===== src/rtl/prbs7_pkg.sv =====
// Shared PRBS7 (x^7 + x^6 + 1) constants, lane FSM state type and the
// per-bit mismatch function used by every checker lane.
package prbs7_pkg;

  localparam int unsigned PRBS7_ORDER = 7;
  localparam int unsigned PRBS7_TAP_A = 6;
  localparam int unsigned PRBS7_TAP_B = 7;
  localparam int unsigned PRBS7_MAX_W = 64;

  typedef enum logic {
    HUNT   = 1'b0,
    LOCKED = 1'b1
  } lane_state_e;

  // Bit j of the result is set when word bit j != (bit j-6) ^ (bit j-7),
  // looking back into hist (hist[0] oldest) for positions before the word.
  function automatic logic [PRBS7_MAX_W-1:0] prbs7_mismatch(
    input logic [PRBS7_ORDER-1:0] hist,
    input logic [PRBS7_MAX_W-1:0] word,
    input int unsigned            width
  );
    logic [PRBS7_MAX_W+PRBS7_ORDER-1:0] seq;
    logic [PRBS7_MAX_W-1:0]             mism;
    seq  = {word, hist};
    mism = '0;
    for (int unsigned j = 0; j < PRBS7_MAX_W; j++) begin
      if (j < width) begin
        mism[j] = seq[j + PRBS7_ORDER]
                ^ seq[j + PRBS7_ORDER - PRBS7_TAP_A]
                ^ seq[j + PRBS7_ORDER - PRBS7_TAP_B];
      end
    end
    return mism;
  endfunction

endpackage


===== src/rtl/prbs7_lane.sv =====
// One PRBS7 checker lane: optional bit reversal, self-synchronising check,
// HUNT/LOCKED state machine and a saturating bit-error counter.
module prbs7_lane
  import prbs7_pkg::*;
#(
  parameter int DATA_W     = 8,
  parameter int REVERSE    = 1,
  parameter int LOCK_CNT   = 16,
  parameter int UNLOCK_CNT = 4,
  parameter int CNT_W      = 16
) (
  input  logic              clk_i,
  input  logic              rst_i,
  input  logic              en_i,
  input  logic              clear_i,
  input  logic              valid_i,
  input  logic [DATA_W-1:0] data_i,
  output lane_state_e       state_o,
  output logic              err_o,
  output logic              err_nxt_o,
  output logic [CNT_W-1:0]  err_cnt_o
);

  localparam int MW    = $clog2(DATA_W + 1);
  localparam int RUN_W = $clog2(LOCK_CNT + 1);
  localparam int BAD_W = $clog2(UNLOCK_CNT + 1);
  localparam int SUM_W = ((CNT_W > MW) ? CNT_W : MW) + 1;
  localparam logic [CNT_W-1:0] CNT_MAX = '1;

  lane_state_e              r_state;
  logic [RUN_W-1:0]         r_run;
  logic [BAD_W-1:0]         r_bad;
  logic                     r_hist_vld;
  logic [PRBS7_ORDER-1:0]   r_hist;
  logic                     r_err;
  logic [CNT_W-1:0]         r_cnt;

  logic [DATA_W-1:0]        w_word;
  logic [PRBS7_MAX_W-1:0]   w_mism_vec;
  logic [MW-1:0]            w_mism;
  logic [MW-1:0]            w_eff;
  logic                     w_zero;
  logic                     w_errored;
  logic                     w_fire;
  logic                     w_check;
  logic                     w_clear;
  logic [CNT_W-1:0]         w_cnt_base;
  logic [SUM_W-1:0]         w_sum;
  logic [CNT_W-1:0]         w_cnt_sat;

  always_comb begin
    w_word = '0;
    for (int i = 0; i < DATA_W; i++) begin
      w_word[i] = (REVERSE != 0) ? data_i[DATA_W-1-i] : data_i[i];
    end
  end

  assign w_mism_vec = prbs7_mismatch(r_hist, PRBS7_MAX_W'(w_word), DATA_W);

  always_comb begin
    w_mism = '0;
    for (int j = 0; j < PRBS7_MAX_W; j++) begin
      w_mism = w_mism + MW'(w_mism_vec[j]);
    end
  end

  // A dead (all-zero) lane satisfies the XOR rule, so it is charged a full word.
  assign w_zero     = (w_word == '0);
  assign w_errored  = (w_mism != '0) || w_zero;
  assign w_eff      = w_zero ? MW'(DATA_W) : w_mism;
  assign w_fire     = en_i & valid_i;
  assign w_check    = w_fire & r_hist_vld;
  assign w_clear    = en_i & clear_i;
  assign w_cnt_base = w_clear ? '0 : r_cnt;
  assign w_sum      = SUM_W'(w_cnt_base) + SUM_W'(w_eff);
  assign w_cnt_sat  = (w_sum > SUM_W'(CNT_MAX)) ? CNT_MAX : w_sum[CNT_W-1:0];
  assign err_nxt_o  = w_check && (r_state == LOCKED) && w_errored;

  always_ff @(posedge clk_i) begin
    if (rst_i) begin
      r_state    <= HUNT;
      r_run      <= '0;
      r_bad      <= '0;
      r_hist_vld <= 1'b0;
      r_hist     <= '0;
      r_err      <= 1'b0;
      r_cnt      <= '0;
    end else begin
      r_err <= err_nxt_o;
      if (w_clear) r_cnt <= '0;
      if (w_fire) begin
        r_hist     <= w_word[DATA_W-1 -: PRBS7_ORDER];
        r_hist_vld <= 1'b1;
      end
      if (w_check) begin
        case (r_state)
          HUNT: begin
            if (w_errored) begin
              r_run <= '0;
            end else if (r_run == RUN_W'(LOCK_CNT - 1)) begin
              r_state <= LOCKED;
              r_run   <= '0;
            end else begin
              r_run <= r_run + 1'b1;
            end
          end
          LOCKED: begin
            r_cnt <= w_cnt_sat;
            if (w_errored) begin
              // Losing lock forces the next word to re-prime the history.
              if (r_bad == BAD_W'(UNLOCK_CNT - 1)) begin
                r_state    <= HUNT;
                r_bad      <= '0;
                r_hist_vld <= 1'b0;
              end else begin
                r_bad <= r_bad + 1'b1;
              end
            end else begin
              r_bad <= '0;
            end
          end
        endcase
      end
    end
  end

  assign state_o   = r_state;
  assign err_o     = r_err;
  assign err_cnt_o = r_cnt;

endmodule


===== config.mk =====
export PLATFORM = asap7
export DESIGN_NAME = prbs7_lane
export DESIGN_NICKNAME = d
export VERILOG_FILES = /design/src/rtl/prbs7_pkg.sv /design/src/rtl/prbs7_lane.sv
export SDC_FILE = /design/constraint.sdc
export NUM_CORES = 1
export LEC_CHECK = 0
export BUFFER_PORTS_ARGS = -buffer_cell BUFx4_ASAP7_75t_R
export CAP_MARGIN = 20
export CORE_MARGIN = 1.2
export CORE_UTILIZATION = 40
export CORNER = BC
export DETAILED_ROUTE_END_ITERATION = 16
export MAX_ROUTING_LAYER = M5
export PLACE_DENSITY_LB_ADDON = 0.08
export RECOVER_POWER = 50
export SLEW_MARGIN = 10
export SYNTH_ARGS = -nofsm -noshare
export SYNTH_HDL_FRONTEND = slang
export SYNTH_SLANG_ARGS = --single-unit

===== constraint.sdc =====
# times in ps, capacitances in fF
create_clock -name clk_i -period 730 [get_ports clk_i]
set_clock_uncertainty 5 [all_clocks]
set_input_delay 219 -clock clk_i [delete_from_list [all_inputs] [get_ports clk_i]]
set_output_delay 219 -clock clk_i [all_outputs]
set_load 2 [all_outputs]

==> results.txt <==
----------------------------------------------------
[Status]
  Outcome ... finished with violations
  Violations in the final reports ... negative setup slack

[CTS]
  Hold-fix buffers, CTS ... 0
  Clock sink count ... 34
  Clock tree from TritonCTS ... built
  Clock buffers created by TritonCTS ... 5
  Number of H-tree levels ... 2
  Clock transition at the registers of the reported paths ... 28 ps
  Clock root buffer master ... BUFx2
  Deepest clock path buffer count ... 2
  Clock latency on the worst-skew pair ... 40 ps

[GRT]
  Total global routing track utilization ... 8.38%
  Global-route wire length before repair ... 1190 µm
  Largest net degree at the start of global routing ... 29
  Remaining global-route overflow ... 0
  Via count of the first global-routing pass ... 2552

[Timing]
  Hold Vio Cnt, Final ... 0
  Highest achievable clock rate ... 1330 MHz
  Hold Slack ... 43.4 ps
  Setup repair after global routing missed its margin ... true
  Fin worst setup slack ... -21.2 ps
  Final critical-path required period ... 751 ps
  Final count of negative-setup-slack endpoints ... 1
  Worst Tran Pin Value ... 145 ps
  Portion of the clock cycle consumed by the worst path in the final layout ... 103%
  Max-slew violation count ... 0
  Max-slew headroom at the worst pin ... 54.8%

[Yosys]
  Most used standard cell by instance count after synthesis ... DFFHQNx1
  Post-synth net total ... 302
  Sequential share of the synthesized area ... 27.1%
  Share of flip-flops with an asynchronous set or reset ... 0%
  Library cell occupying the most area in the post-synthesis netlist ... DFFHQNx1
  Leading register cell type out of synthesis ... DFFHQNx1
  Cell area after technology mapping ... 36.6 µm²
  Top-area cell type share of the netlist area ... 27.1%
  Avg Cell Area, Syn ... 0.128 µm²
  Gate count of the mapped netlist ... 286
  Synthesized flop and latch total ... 34
  Synth cell count leaders ... 34 x DFFHQNx1, 31 x INVx1, 20 x NAND2x1
  Count of cell types in the netlist ... 42
  Cells taking the most area after synthesis ... DFFHQNx1 27%, XNOR2x2 7.9%, NAND2x1 4.8%
  Warning count from the yosys run ... 1

[Critical path]
  Arrival time of data at the critical path endpoint ... 527 ps
  Critical path fanouts, max ... 4
  Slowest cell on the critical path ... FAx1
  Critical path, cell by cell ... BUFx6f -> XOR2x2 -> XNOR2x2 -> XOR2x2 -> FAx1 -> FAx1 -> BUFx3 -> BUFx6f -> OR3x1 -> AND3x1 -> OR3x1 -> NAND2x1 -> INVx1 -> BUFx4f
  Path type of the worst setup path ... input pin to output pin
  Maximum single-stage delay on the critical path ... 46 ps
  Sort of element at the end of the critical path ... output pin
  Critical path launch point type ... input pin
  Worst EP required ... 506 ps
  CP Buf/Inv Count ... 5
  Crit path max-delay family ... adder cells

[Floorplan]
  Vert. Die Dim ... 12.0 µm
  Die X-Extent ... 12.0 µm
  Area of the core region ... 87.2 µm²
  Area enclosed by the die boundary ... 143 µm²
  Total I/O pin count ... 32
  # rows ... 34
  Effective utilization at floorplan ... 41.9%

[Finish]
  Cell area after layout ... 43.1 µm²
  Post-synthesis to final-layout area growth ... 17.8%
  Number of fill cells in the layout ... 498
  Layout Nets ... 347
  Number of inserted diodes ... 0
  Share of post-route cells with drive strength above 1 ... 41.9%

[Power and ir drop]
  Total internal power ... 159 µW
  Relative contribution of the clock network to total power ... 16.2%
  Power Density ... 5840 mW/mm²
  Relative contribution of combinational cells to total power ... 54.8%
  Leak Pwr ... 0.0292 µW
  Fraction of power consumed by sequential logic ... 29.0%
  Switching Fraction ... 36.9%
  Peak supply drop ... 1.42 mV
  Net load switching power ... 93.0 µW

[Placed design]
  Port Buffers ... 31
  Estimated wirelength of the detail-placed design ... 540 µm
  Placed inst area ... 41.9 µm²
  Routability Congestion ... 0.621

[Detailed routing]
  Via density per instance ... 6.66
  First-pass iteration count of the detailed router ... 3
  Detailed-route wire length per cell ... 1.79 µm
  DRC violations left ... 0
  Wire length reported by the detailed router ... 714 µm
  Number of design-rule violations left by the first detailed-router iteration ... 41
  Vias ... 2665
  Post-route ant nets ... 0

[Hold path]
  Path type of the worst min-delay path ... register to register

[Flow run]
  Number of max-cap violations ... 0

----------------------------------------------------
## worst register-to-register path, stage delays in order (launching register included)
cell and delay, ps:
DFFHQNx1 66, XNOR2x1 24, XNOR2x2 29, XOR2x2 26, FAx1 46, FAx1 41, BUFx3 21, BUFx6f 14
AND2x2 14, OAI21x1 10, AND3x1 21, BUFx3 17, AND4x2 28, AND3x1 18, AND3x1 21, OA31x2 22
OAI21x1 31, OR5x1 42, AND4x2 14
## routing by layer
layer | GRT usage (%) | vias up | wire [µm]
M1 | - | 1092 | -
M2 | 15.0 | 1460 | 319
M3 | 13.0 | 89 | 338
M4 | 1.63 | 24 | 37
M5 | 1.57 | 0 | 18
M6 | - | 0 | 0
M7 | - | - | 0
## registers in the layout (all words and copies together), names as in the netlist
| register | count |
|---|---|
| err_cnt_o | 16 |
| err_o | 1 |
| r_bad | 3 |
| r_hist | 7 |
| r_hist_vld | 1 |
| r_run | 5 |
| state_o | 1 |
## cell families after synthesis
| family | after synthesis | share of synthesized area (%) |
|---|---|---|
| AO/OA/AOI/OAI | 64 | 21.5 |
| XOR/XNOR | 31 | 13.7 |
| adder cells (fa/ha/maj) | 4 | 2.03 |
| buffers and inverters | 43 | 6.73 |
| flip-flops | 34 | 27.1 |
| AND/OR/NAND/NOR | 110 | 29.0 |
## timing repair
item / CTS / global route
pin swaps: 9 / 5
cloned: 0 / 0
resized for setup: 8 / 0
endpoints found under the setup margin: 1 / 1
setup buffers: 4 / 1
## power by group through the flow
stage	logic, µW	registers, µW	clock network [µW]
finish	138	73.1	40.7
detailed placement	126	75.9	0
CTS	138	73.1	41.7
global placement	125	75.9	0
floorplan	101	75.4	0
global route	144	73.3	44.0
## cell type report
class	count	area [µm²]	area share (%)
tap	68	1.98	4.60
clock buffer	5	0.365	0.845
clock inverter	3	0.248	0.575
inverter	31	1.37	3.18
multi-input combinational	209	24.3	56.3
timing repair buffer	50	4.96	11.5
sequential	34	9.91	23.0
## worst paths after layout
check	endpoint	slack [ps]	cells after the start	start
min	state_o$_SDFFE_PP0P_	43	1	state_o$_SDFFE_PP0P_
max	err_nxt_o	-21	14	data_i[6]
min reg2reg	state_o$_SDFFE_PP0P_	43	1	state_o$_SDFFE_PP0P_
max reg2reg	err_cnt_o[15]$_SDFF_PP0_	221	18	r_hist[2]$_SDFFE_PP0P_
## stage by stage
step                setup TNS, ps  power (µW)  instances  util [%]  setup WS [ps]
detailed placement          -69.0         202        387      48.0          -69.0
global route                -34.2         261        400      49.4          -34.2
finish                      -21.2         252        400      49.4          -21.2
CTS                         -28.5         253        399      49.3          -28.5
floorplan                   -54.3         177        286         -          -54.3
global placement            -64.2         201        387      48.0          -64.2
## placed cells by master, fill, tap and decap left out, types with 4 or more instances in the layout
master | netlist | final
OR5x1 | 8 | 8
AND3x1 | 12 | 12
NAND2x1 | 20 | 20
XNOR2x2 | 18 | 18
DFFHQNx1 | 34 | 34
AND2x2 | 11 | 10
BUFx4 | 0 | 27
NOR2x1 | 9 | 9
OR3x1 | 16 | 16
AND4x1 | 4 | 4
AOI21x1 | 4 | 4
BUFx3 | 1 | 18
BUFx2 | 8 | 6
OR4x1 | 13 | 13
OA21x2 | 11 | 11
AO21x1 | 10 | 10
OAI21x1 | 13 | 13
XOR2x2 | 10 | 10
OR2x2 | 6 | 6
OA211x2 | 10 | 10
INVx1 | 31 | 30
(Power assumes the default switching activity.)
